**src/rtl/lsu_pkg.sv**
```systemverilog
// Shared types and constants for the RV32I load/store unit and the decoder.
// Holds the FSM state type, byte-enable encodings and load/store opcodes.
package lsu_pkg;

    typedef enum logic [1:0] {
        IDLE = 2'd0,
        REQ  = 2'd1,
        DONE = 2'd2
    } lsu_state_t;

    localparam logic [3:0] BE_BYTE = 4'b0001;
    localparam logic [3:0] BE_HALF = 4'b0011;
    localparam logic [3:0] BE_WORD = 4'b1111;

    localparam logic [6:0] OPC_LOAD  = 7'b0000011;
    localparam logic [6:0] OPC_STORE = 7'b0100011;

    localparam logic [2:0] F3_LB  = 3'b000;
    localparam logic [2:0] F3_LH  = 3'b001;
    localparam logic [2:0] F3_LW  = 3'b010;
    localparam logic [2:0] F3_LBU = 3'b100;
    localparam logic [2:0] F3_LHU = 3'b101;
    localparam logic [2:0] F3_SB  = 3'b000;
    localparam logic [2:0] F3_SH  = 3'b001;
    localparam logic [2:0] F3_SW  = 3'b010;

    // Misaligned halves/words and unsupported enable patterns never reach the bus.
    function automatic logic access_bad(input logic [3:0] be, input logic [1:0] off);
        logic bad;
        case (be)
            BE_BYTE: bad = 1'b0;
            BE_HALF: bad = off[0];
            BE_WORD: bad = (off != 2'b00);
            default: bad = 1'b1;
        endcase
        return bad;
    endfunction

endpackage

```
**src/rtl/load_extend.sv**
```systemverilog
// Aligns a returned bus word to the accessed byte lane and applies
// sign or zero extension for byte, half and word loads.
module load_extend
    import lsu_pkg::*;
(
    input  logic [31:0] word_i,
    input  logic [1:0]  offset_i,
    input  logic [3:0]  byte_en_i,
    input  logic        zero_ext_i,
    output logic [31:0] data_o
);

    logic [31:0]        shifted;
    logic signed [7:0]  byte_s;
    logic signed [15:0] half_s;

    assign shifted = word_i >> {offset_i, 3'b000};
    assign byte_s  = shifted[7:0];
    assign half_s  = shifted[15:0];

    always_comb begin
        data_o = shifted;
        case (byte_en_i)
            BE_BYTE: data_o = zero_ext_i ? {24'b0, shifted[7:0]} : 32'(byte_s);
            BE_HALF: data_o = zero_ext_i ? {16'b0, shifted[15:0]} : 32'(half_s);
            default: data_o = shifted;
        endcase
    end

endmodule

```
**src/rtl/load_store_unit.sv**
```systemverilog
// Memory-access stage: drives a req/ack data bus with lane-shifted enables
// and data, returns extended load data and stalls the pipeline while busy.
module load_store_unit
    import lsu_pkg::*;
#(
    parameter int TIMEOUT_CYCLES = 16
) (
    input  logic        clk_i,
    input  logic        rst_i,
    input  logic        req_valid_i,
    input  logic        mem_wr_en_i,
    input  logic [3:0]  byte_en_i,
    input  logic [2:0]  funct3_i,
    input  logic [31:0] addr_i,
    input  logic [31:0] wr_data_i,
    output logic        bus_req_o,
    output logic        bus_we_o,
    output logic [31:0] bus_addr_o,
    output logic [3:0]  bus_be_o,
    output logic [31:0] bus_wdata_o,
    input  logic        bus_ack_i,
    input  logic [31:0] bus_rdata_i,
    output logic        busy_o,
    output logic        done_o,
    output logic [31:0] load_data_o,
    output logic        misaligned_o,
    output logic        bus_err_o
);

    localparam int CNT_W = $clog2(TIMEOUT_CYCLES + 1);

    lsu_state_t       state_q, state_d;
    logic [CNT_W-1:0] cnt_q;
    logic             mis_q, err_q, we_q;

    logic [31:0] addr_p1, wdata_p1, rdata_p2;
    logic [3:0]  be_p1, be_raw_p1;
    logic        zext_p1;

    logic        accept, bad_access, timeout_hit, in_req, in_done;
    logic [31:0] ext_data;
    logic        unused_f3;

    assign unused_f3   = ^funct3_i[1:0];
    assign accept      = (state_q == IDLE) && req_valid_i;
    assign bad_access  = access_bad(byte_en_i, addr_i[1:0]);
    assign timeout_hit = (state_q == REQ) && !bus_ack_i &&
                         (cnt_q == CNT_W'(TIMEOUT_CYCLES - 1));

    always_comb begin
        state_d = state_q;
        case (state_q)
            IDLE:    if (req_valid_i) state_d = bad_access ? DONE : REQ;
            REQ:     if (bus_ack_i || timeout_hit) state_d = DONE;
            DONE:    state_d = IDLE;
            default: state_d = IDLE;
        endcase
    end

    always_ff @(posedge clk_i or posedge rst_i) begin
        if (rst_i) begin
            state_q <= IDLE;
            cnt_q   <= '0;
            mis_q   <= 1'b0;
            err_q   <= 1'b0;
            we_q    <= 1'b0;
        end else begin
            state_q <= state_d;
            if (accept) begin
                cnt_q <= '0;
                mis_q <= bad_access;
                err_q <= 1'b0;
                we_q  <= mem_wr_en_i;
            end else if (state_q == REQ && !bus_ack_i) begin
                cnt_q <= cnt_q + 1'b1;
                if (timeout_hit) err_q <= 1'b1;
            end
        end
    end

    // Request latch (p1) on accept; read data capture (p2) on ack.
    always_ff @(posedge clk_i) begin
        if (accept) begin
            addr_p1   <= addr_i;
            be_raw_p1 <= byte_en_i;
            be_p1     <= byte_en_i << addr_i[1:0];
            wdata_p1  <= wr_data_i << {addr_i[1:0], 3'b000};
            zext_p1   <= funct3_i[2];
        end
        if (state_q == REQ && bus_ack_i) begin
            rdata_p2 <= bus_rdata_i;
        end
    end

    load_extend u_load_extend (
        .word_i     (rdata_p2),
        .offset_i   (addr_p1[1:0]),
        .byte_en_i  (be_raw_p1),
        .zero_ext_i (zext_p1),
        .data_o     (ext_data)
    );

    assign in_req  = (state_q == REQ);
    assign in_done = (state_q == DONE);

    // Bus outputs come straight from registers, gated to zero outside REQ.
    assign bus_req_o   = in_req;
    assign bus_we_o    = in_req & we_q;
    assign bus_addr_o  = in_req ? {addr_p1[31:2], 2'b00} : 32'b0;
    assign bus_be_o    = in_req ? be_p1 : 4'b0;
    assign bus_wdata_o = in_req ? wdata_p1 : 32'b0;

    assign busy_o       = (state_q != IDLE);
    assign done_o       = in_done;
    assign misaligned_o = in_done & mis_q;
    assign bus_err_o    = in_done & err_q;
    assign load_data_o  = (in_done && !we_q && !mis_q && !err_q) ? ext_data : 32'b0;

endmodule

```
**config.mk**
```make
export PLATFORM = ihp-sg13g2
export DESIGN_NAME = load_store_unit
export DESIGN_NICKNAME = d
export VERILOG_FILES = /design/src/rtl/lsu_pkg.sv /design/src/rtl/load_extend.sv /design/src/rtl/load_store_unit.sv
export SDC_FILE = /design/constraint.sdc
export NUM_CORES = 1
export LEC_CHECK = 0
export BUFFER_PORTS_ARGS = -buffer_cell sg13g2_buf_4
export CORE_MARGIN = 17
export CORE_UTILIZATION = 40
export CTS_CLUSTER_SIZE = 6
export DETAILED_ROUTE_END_ITERATION = 8
export GPL_ROUTABILITY_DRIVEN = 0
export MAX_ROUTING_LAYER = Metal4
export PLACE_DENSITY_LB_ADDON = 0.15
export SLEW_MARGIN = 5
export SYNTH_ARGS = -nofsm -noshare
export SYNTH_HDL_FRONTEND = slang
export SYNTH_HIERARCHICAL = 1
export SYNTH_SLANG_ARGS = --single-unit
```
**constraint.sdc**
```tcl
create_clock -name clk_i -period 1.23 [get_ports clk_i]
set_clock_uncertainty 0.2 [all_clocks]
set_input_delay 0.123 -clock clk_i [delete_from_list [all_inputs] [get_ports clk_i]]
set_output_delay 0.123 -clock clk_i [all_outputs]
set_load 0.05 [all_outputs]
```
## Yosys cells after proc, flatten, opt, wreduce, memory -nomap -nowiden

Index checks and enable logic that the tools add are counted.

| storage, ports and cells | value |
|---|---|
| bits in registers | 115 |
| bits in latches | 0 |
| RAM bits | 0 |
| ROM bits | 0 |
| input port bits | 108 |
| output and inout bits | 106 |
| word-level logic and storage cells | 64 |
| memories kept | 0 |

| cells by class | value |
|---|---|
| $add $sub $neg | 1 |
| multiply operators | 0 |
| divide/modulo/power cells | 0 |
| magnitude comparators | 0 |
| equality and inequality tests | 10 |
| shift operators | 3 |
| multiplexer cells | 17 |
| bitwise operators | 3 |
| reduce and logical (&&, ||, !) cells | 19 |

Operators by type and width:

| cell | number |
|---|---|
| 32-bit two-way mux | 5 |
| 32-bit case mux with 2 select lines | 1 |
| 32-bit by 5-bit << shifter with 32-bit output | 1 |
| 32-bit by 5-bit >> shifter with 32-bit output | 1 |
| 5-bit two-way mux | 2 |
| 4-bit by 1-bit equality test with 1-bit output (second input constant) | 2 |
| 4-bit by 2-bit equality test with 1-bit output (second input constant) | 2 |
| 2-bit nonzero test | 4 |
| 1-bit logical AND | 7 |
| 2-bit two-way mux | 3 |
| 5-bit by 1-bit adder with 5-bit output (second input constant) | 1 |
| 5-bit by 4-bit equality test with 1-bit output (second input constant) | 1 |
| 4-bit equality test (second input constant) | 1 |
| 1-bit logical NOT | 4 |
| 4-bit two-way mux | 1 |
| 2-bit case mux with 2 select lines | 1 |
| 2-bit AND reduction | 2 |
| 4-bit by 2-bit << shifter with 4-bit output | 1 |
| 1-bit bitwise AND | 3 |
| 1-bit two-way mux | 3 |
| 1-bit case mux with 3 select lines | 1 |
| 2-bit by 1-bit equality test with 1-bit output (second input constant) | 1 |
| 2-bit equality test (second input constant) | 1 |
| 2-bit logical NOT | 1 |
| 3 further kinds | 3 |

## Logic depth before layout (Yosys ltp)

Gate-level depths: netlist of run 1.

| depth | value |
|---|---|
| depth after elaboration | 6 |
| gate-level depth with buffers | 8 |

## Hierarchy

Netlist of run 1, hierarchy kept.

By module, submodules not included:

| module | times used | cells each | area an instance (um^2) |
|---|---|---|---|
| load_store_unit | 1 | 512 | 10,107.7 |
| load_extend | 1 | 120 | 1,362.3 |

## Worst setup path after synthesis of run 1

No wires, ideal clock.

| timing | value |
|---|---|
| kind | register to output |
| from | register state_q[1] |
| to | output port load_data_o[0] |
| data arrival time | 1.138 ns |
| path slack | -0.231 ns |
| cell stages (with the launch flop) | 6 |
| path through | dfrbpq_1 -> nor2b_2 -> inv_2 -> nor4_2 -> buf_8 -> and2_1 |

| between the ends | value |
|---|---|
| longest elaborated chain between the ends | 5 |

RTL lines:

| element | line | text |
|---|---|---|
| start, declared | load_store_unit.sv:32 | `lsu_state_t state_q, state_d;` |
| start signal, assigned | load_store_unit.sv:68 | `state_q <= state_d;` |
| 2-bit equality test | load_store_unit.sv:104 | `assign in_done = (state_q == DONE);` |
| net done_o | load_store_unit.sv:24 | `output logic done_o,` |
| 1-bit logical AND (3 in series) | load_store_unit.sv:117 | `assign load_data_o = (in_done && !we_q && !mis_q && !err_q) ? ext_data : 32'b0;` |
| 32-bit two-way mux | load_store_unit.sv:117 |  |
| end, declared | load_store_unit.sv:25 | `output logic [31:0] load_data_o,` |

The timed path passes the listed nets, and every way through them passes these cells.

## Worst setup path after layout of run 1

| timing | value |
|---|---|
| from | register addr_p1[1] |
| to | output port load_data_o[25] |

| between the ends | value |
|---|---|
| longest elaborated chain between the ends | 4 |
| elaborated cells on any way between the ends | 5 |
| those cells by class | 1 x shift; 4 x mux |

RTL lines:

| element | line | text |
|---|---|---|
| start, declared | load_store_unit.sv:36 | `logic [31:0] addr_p1, wdata_p1, rdata_p2;` |
| start signal, assigned | load_store_unit.sv:84 | `addr_p1 <= addr_i;` |
| 32-bit by 5-bit >> shifter with 32-bit output * | load_extend.sv:17 | `assign shifted = word_i >> {offset_i, 3'b000};` |
| 32-bit two-way mux (on tied branches) | load_extend.sv:25, load_extend.sv:24 |  |
| 32-bit case mux with 2 select lines * | load_extend.sv:23 | `case (byte_en_i)` |
| net ext_data[25] | load_store_unit.sv:41 | `logic [31:0] ext_data;` |
| 32-bit two-way mux * | load_store_unit.sv:117 |  |

The timed path passes the listed nets; every way through them passes the cells marked *.

==> key figures, run 1 <==
Outcome
  – Status: finished, violations left
  – Failing checks: max-fanout violations, negative setup slack

Timing
  – Max-fanout violation count: 1
  – Final setup vio count: 210
  – Fmax: 564.7 MHz
  – Fin crit share: 144.0%
  – Final slew viol count: 0
  – Slew @ Worst Pin: 0.2440 ns
  – RSZ-0062 raised after global routing: true
  – Setup ws final: -0.5408 ns
  – Number of hold violations in the final report: 0
  – Headroom to the max-slew limit: 90.27%
  – Final TNS setup: -42.84 ns
  – Tmin final: 1.771 ns
  – Hold slack: 0.05966 ns

Worst setup path
  – CP endpoint kind: primary output
  – CP Max Fanout: 6
  – Worst R2R Start: state_q[1]
  – Required time of the critical path: 0.91 ns
  – Critical Path Start: addr_p1[1]
  – Worst Path Class, Setup: flip-flop to primary output
  – Worst Path Arrival: 1.45 ns
  – CP Launch Type: flip-flop

Power
  – Internal power: 12.15 mW
  – Leak Pwr: 694.5 nW
  – Switching Share: 21.06%
  – Switching power: 3.242 mW
  – Power consumption: 15.40 mW
  – Seq pwr share: 43.1%
  – Clock power share: 35.2%
  – Max VDD drop: 29.76 mV
  – Power share of the combinational group: 21.7%
  – Pwr/cell area: 686.4 nW/um^2

CTS
  – Max H-tree Level: 5
  – CTS clk-pin slew, worst paths: 0.02 ns
  – Clock Latency Late Sink: 0.36 ns
  – Clk buf depth: 3
  – CTS tree: built
  – Total CTS buffers: 49
  – CTS root buf: buf_8
  – CTS sink count: 115

Synth
  – Synth top area share: 49.12%
  – Seq/Total Area, Yosys: 49.12%
  – Mapped Area: 11470 um^2
  – Synth Instances: 632
  – Largest area contributor in the synthesized netlist: dfrbpq_1
  – Area contributors post-synth: dfrbpq_1, mux2_1, and2_1
  – Synth Warn #: 4
  – Unique masters post-synth: 33
  – Syn Area/Cell: 18.15 um^2
  – Post-synthesis register bit count: 115

Finish
  – Layout cell share with drive strength beyond 1: 37.30%
  – Multi-input gate area: 5414 um^2
  – Layout filler cell count: 922
  – Finished Cell Area: 22430 um^2
  – Final #Nets: 1314
  – Area delta synth->final: 95.55%
  – Ant diodes: 0
  – FF+latch area: 5639 um^2

Placement
  – DP HPWL: 22840 um
  – Setup WS pre-CTS: -0.2185 ns
  – Placement Cell Area: 16020 um^2
  – Port Buffers: 209

Floorplan
  – Num rows: 44
  – Die height: 203.3 um
  – Die area: 41350 um^2
  – Top Ports: 214
  – Starting density of the core: 40.82%
  – # Taps: 0
  – Die X: 203.3 um
  – Core box area: 28100 um^2

Global route
  – Metal2 Use GR: 28.96%
  – Largest net degree at the start of global routing: 17
  – First-pass GRT wire length: 51100 um
  – Vias in the first global route: 6915
  – Metal3 GRT Util: 15.59%
  – GRT Max-Usage Layer: Metal2
  – Overall Global Routing Usage: 14.92%
  – Initial antenna violation count: 0
  – GRT Metal4 Usage: 0%
  – Overflow after GRT: 0

Worst hold path
  – Worst hold start: addr_i[0]
  – Hold Path Class: input port to flip-flop

Routing
  – DR WL/cell: 29.00 um
  – Starting DRT DRC Count: 343
  – Vias: 6586
  – Detailed Route WL: 35300 um
  – Drt via density: 5.412
  – DRC viols: 0
  – First drt pass iteration count: 4
  – Routed Antenna Nets: 0

Job
  – Max-cap violations: 0
[registers in the layout, indices dropped and copies added (netlist names)]
name	cells
addr_p1	32
be_p1	4
be_raw_p1	4
cnt_q	5
err_q	1
mis_q	1
rdata_p2	32
state_q	2
wdata_p1	32
we_q	1
zext_p1	1
[routing by layer]
layer	part of all wire, %	vias up	wire, um
Metal5	0	-	0
Metal4	2.6	0	918
Metal3	40	170	14070
Metal2	58	3100	20310
Metal1	-	3316	-
[power by group through the flow]
| stage | sequential (mW) | clock, mW | combinational (mW) |
|---|---|---|---|
| floorplan | 6.47 | 0 | 1.59 |
| global placement | 6.63 | 0 | 2.34 |
| detailed placement | 6.65 | 0 | 2.39 |
| CTS | 6.63 | 5.42 | 3.05 |
| global route | 6.72 | 5.66 | 3.55 |
| finish | 6.64 | 5.42 | 3.33 |
[synth_stat cells]
cell type    n
a21o_1       9
a21oi_1     27
a21oi_2      1
a22oi_1     18
and2_1      93
buf_1       23
buf_16       2
buf_2       15
buf_4        5
buf_8        6
dfrbpq_1   115
inv_1       16
inv_2        2
mux2_1     114
nand2_1     38
nand2_2      1
nand2b_1     2
nand3_1     35
nand3b_1     2
nand4_1      2
nor2_1      20
nor2_2       3
nor2b_1     19
nor2b_2      3
nor3_1      11
nor4_1       2
nor4_2       1
o21ai_1     38
or2_1        3
tiehi        1
tielo        1
xnor2_1      3
xor2_1       1
[path summary, 6_finish.rpt]
check	endpoint	slack [ns]	cells after the start
min in group asynchronous	cnt_q[0]	0.33	3
max in group asynchronous	mis_q	0.32	4
worst max-delay path	load_data_o[25]	-0.54	7
worst min-delay path	wdata_p1[10]	0.06	5
worst max register to register	wdata_p1[2]	-0.14	9
worst min register to register	wdata_p1[22]	0.08	2
[cells by family (layout without fill, tap and decap cells)]
group | count (synthesis) | in the layout | synth area share, %
buffers and inverters | 69 | 549 | 6.185
other | 2 | 107 | 0.1265
and+or+nand+nor | 235 | 235 | 18.06
muxes | 114 | 114 | 18.03
DFF | 115 | 115 | 49.12
xor gates and xnor gates | 4 | 4 | 0.5062
AOI/OAI and AO/OA | 93 | 93 | 7.967
[critical path, cell delays in order, from the launching register on]
cell,delay (ns)
dfrbpq_2,0.21
mux2_1,0.19
a22oi_1,0.11
or2_2,0.17
buf_8,0.10
nand3_1,0.09
and2_2,0.13
buf_8,0.09
[through the flow]
stage | instances | utilization (%)
floorplan | 737 | -
global placement | 1011 | 56.99
global route | 1217 | 79.82
CTS | 1205 | 76.54
finish | 1217 | 79.82
detailed placement | 1011 | 56.99
[layout make-up]
type / count / area share (%)
clock buffers: 49 / 6.706
flip-flops and latches: 115 / 25.14
repair buffers: 469 / 39.76
multi-input cells: 446 / 24.14
inverters: 18 / 0.4772
clock inverters: 13 / 0.3155
tie cells: 107 / 3.462
[what timing repair did]
action	4_1_cts	5_1_grt
endpoints found under the hold margin	121	0
setup endpoints to repair	171	216
gates resized for setup	222	82
cloned	0	0
hold buffers	111	0
setup buffers	23	19
pin swaps	45	23
[layout by cell type, fill, tap and decap left out, drive strengths merged]
| cell | n |
|---|---|
| a21o | 9 |
| nand4 | 2 |
| mux2 | 114 |
| xor2 | 1 |
| tiehi | 105 |
| nor2 | 23 |
| nor4 | 3 |
| a22oi | 18 |
| nand2b | 2 |
| or2 | 3 |
| a21oi | 28 |
| nor3 | 11 |
| buf | 407 |
| nand2 | 39 |
| tielo | 2 |
| dlygate4sd3 | 111 |
| inv | 31 |
| nand3 | 35 |
| dfrbpq | 115 |
| nand3b | 2 |
| xnor2 | 3 |
| o21ai | 38 |
| nor2b | 22 |
| and2 | 93 |
(Power assumes the default switching activity.)
==> inputs of run 2 (changes only) <==
--- a/config.mk
+++ b/config.mk
@@ -8,6 +8,7 @@
 export BUFFER_PORTS_ARGS = -buffer_cell sg13g2_buf_4
 export CORE_MARGIN = 17
 export CORE_UTILIZATION = 40
+export CTS_BUF_LIST = sg13g2_buf_2
 export CTS_CLUSTER_SIZE = 6
 export DETAILED_ROUTE_END_ITERATION = 8
 export GPL_ROUTABILITY_DRIVEN = 0
==> run 2 against run 1 <==
  * The run still ends with max-fanout violations, negative setup slack unresolved
  * Sequential share of layout area up 1.0 points
  * First-iteration DRC count up 31%
  * Hold slack worse by 0.0026 ns
  * Non-clock buffer count up 10
  * Combinational power about the same
  * Sequential cell count unchanged
  * Die area unchanged
  * Final cell count up 0.82%
  * Final area down 4.0%
  * Utilization down 3.2 points
  * Register-to-register slack worse by 0.03 ns
  * Global-route usage up 0.21 points
  * Largest cell class unchanged
==> key figures, run 2 (synthesis results as in run 1) <==
Timing
  – Fmax: 547.4 MHz
  – Final slew viol count: 0
  – Number of hold violations in the final report: 0
  – Final setup vio count: 218
  – RSZ-0062 raised after global routing: true
  – Tmin final: 1.827 ns
  – Headroom to the max-slew limit: 89.76%
  – Hold slack: 0.05708 ns
  – Setup ws final: -0.5967 ns
  – Fin crit share: 148.5%
  – Max-fanout violation count: 1
  – Final TNS setup: -58.83 ns
  – Slew @ Worst Pin: 0.2566 ns

Floorplan
  – Num rows: 44
  – Core box area: 28100 um^2
  – Die X: 203.3 um
  – # Taps: 0
  – Top Ports: 214
  – Die area: 41350 um^2
  – Starting density of the core: 40.82%
  – Die height: 203.3 um

Routing
  – Wire length on Metal3: 14220 um
  – Starting DRT DRC Count: 449
  – Routed Antenna Nets: 0
  – Metal2 wire length: 20510 um
  – Routed Metal4 length: 1460 um
  – DR WL/cell: 29.49 um
  – First drt pass iteration count: 4
  – Drt via density: 5.427
  – Detailed Route WL: 36190 um
  – Vias: 6659
  – DRC viols: 0

CTS
  – CTS clk-pin slew, worst paths: 0.06 ns
  – CTS tree: built
  – CTS sink count: 115
  – Clk buf depth: 3
  – Max H-tree Level: 5
  – Clock Latency Late Sink: 0.44 ns
  – Total CTS buffers: 49
  – CTS root buf: buf_2

Global route
  – First-pass GRT wire length: 51450 um
  – Overflow after GRT: 0
  – Overall Global Routing Usage: 15.13%
  – Largest net degree at the start of global routing: 17
  – Initial antenna violation count: 0
  – Vias in the first global route: 6879

Finish
  – Ant diodes: 0
  – Commonest non-fill, non-tap cell in the layout: buf_8
  – Largest registers: addr_p1 (32), rdata_p2 (32), wdata_p1 (32)
  – Finished Cell Area: 21530 um^2
  – Final #Nets: 1324
  – Layout cell share with drive strength beyond 1: 37.73%
  – Layout filler cell count: 1032
  – Area delta synth->final: 87.66%
  – Most frequent cells in the layout: buf_8, dlygate4sd3_1, buf_4
  – FF+latch area: 5637 um^2
  – Multi-input gate area: 5429 um^2

Worst hold path
  – Hold Path Class: input port to flip-flop
  – Worst hold start: bus_rdata_i[24]
  – Worst hold path depth: 3
  – Worst hold endpoint: rdata_p2[24]

Job
  – Max-cap violations: 0

Power
  – Power consumption: 11.83 mW
  – Pwr/cell area: 549.6 nW/um^2
  – Leak Pwr: 710.5 nW
  – Max VDD drop: 8.777 mV

Worst setup path
  – R2R Path End: wdata_p1[16]
  – Required time of the critical path: 0.91 ns
  – CP endpoint kind: primary output
  – Worst R2R Start: state_q[1]
  – CP Launch Type: flip-flop
  – R2R depth: 10
  – CP Max Fanout: 5
  – Worst Path Arrival: 1.50 ns
  – Reg-to-reg setup timing slack: -0.17 ns
  – Worst Path Class, Setup: flip-flop to primary output

Placement
  – DP HPWL: 22840 um
  – Placement Cell Area: 16020 um^2
  – Port Buffers: 209

Outcome
  – Failing checks: max-fanout violations, negative setup slack
  – Status: finished, violations left
[run 2: final cells by class]
type	count	area share [%]
tie	107	3.608
inverter	18	0.4973
timing repair buffer	479	42.09
clock inverter	13	0.3287
clock buffer	49	2.065
sequential	115	26.19
multi-input combinational	446	25.22
[run 2: what timing repair did]
item / CTS / global route
setup endpoints to repair: 168 / 219
pin swaps: 46 / 25
setup buffers: 32 / 19
endpoints found under the hold margin: 125 / 11
hold buffers: 111 / 12
gates resized for setup: 234 / 75
[run 2: worst max path at each step]
stage                    start               to  slack (ns)  cells after the start
finish              addr_p1[1]  load_data_o[22]       -0.60                      7
global route        addr_p1[1]  load_data_o[28]       -0.73                      7
CTS                 addr_p1[1]  load_data_o[19]       -0.59                      7
detailed placement  addr_p1[1]  load_data_o[22]       -0.22                      7
global placement    addr_p1[1]  load_data_o[10]       -0.16                      7
floorplan           state_q[1]  load_data_o[10]       -0.21                      5
[run 2: per-layer routing]
| metal | vias to the layer above | GRT usage, % | part of all wire [%] |
|---|---|---|---|
| Metal1 | 3312 | - | - |
| Metal2 | 3143 | 29.06 | 57 |
| Metal3 | 204 | 15.84 | 39 |
| Metal4 | 0 | 0.2792 | 4.0 |
| Metal5 | - | - | 0 |
[run 2: critical path, stage by stage (launching register included)]
cell and delay, ns:
dfrbpq_2 0.22, mux2_1 0.19, a22oi_1 0.11, or2_1 0.14, buf_2 0.12, nand3_1 0.11
and2_2 0.12, buf_8 0.09
[run 2: per-stage QoR]
step                      std cells  util [%]  setup slack [ns]
final                          1227     76.60           -0.5967
after global routing           1227     76.60           -0.7324
after CTS                      1209     73.38           -0.5942
after detailed placement       1011     56.99           -0.2185
after global placement         1011     56.99           -0.1610
after floorplan                 737         -           -0.2145
[run 2: power by group]
| group | internal (mW) | switching, mW |
|---|---|---|
| registers | 6.18 | 0.420 |
| logic | 2.07 | 1.28 |
| clock network | 0.812 | 1.06 |
| total | 9.07 | 2.76 |
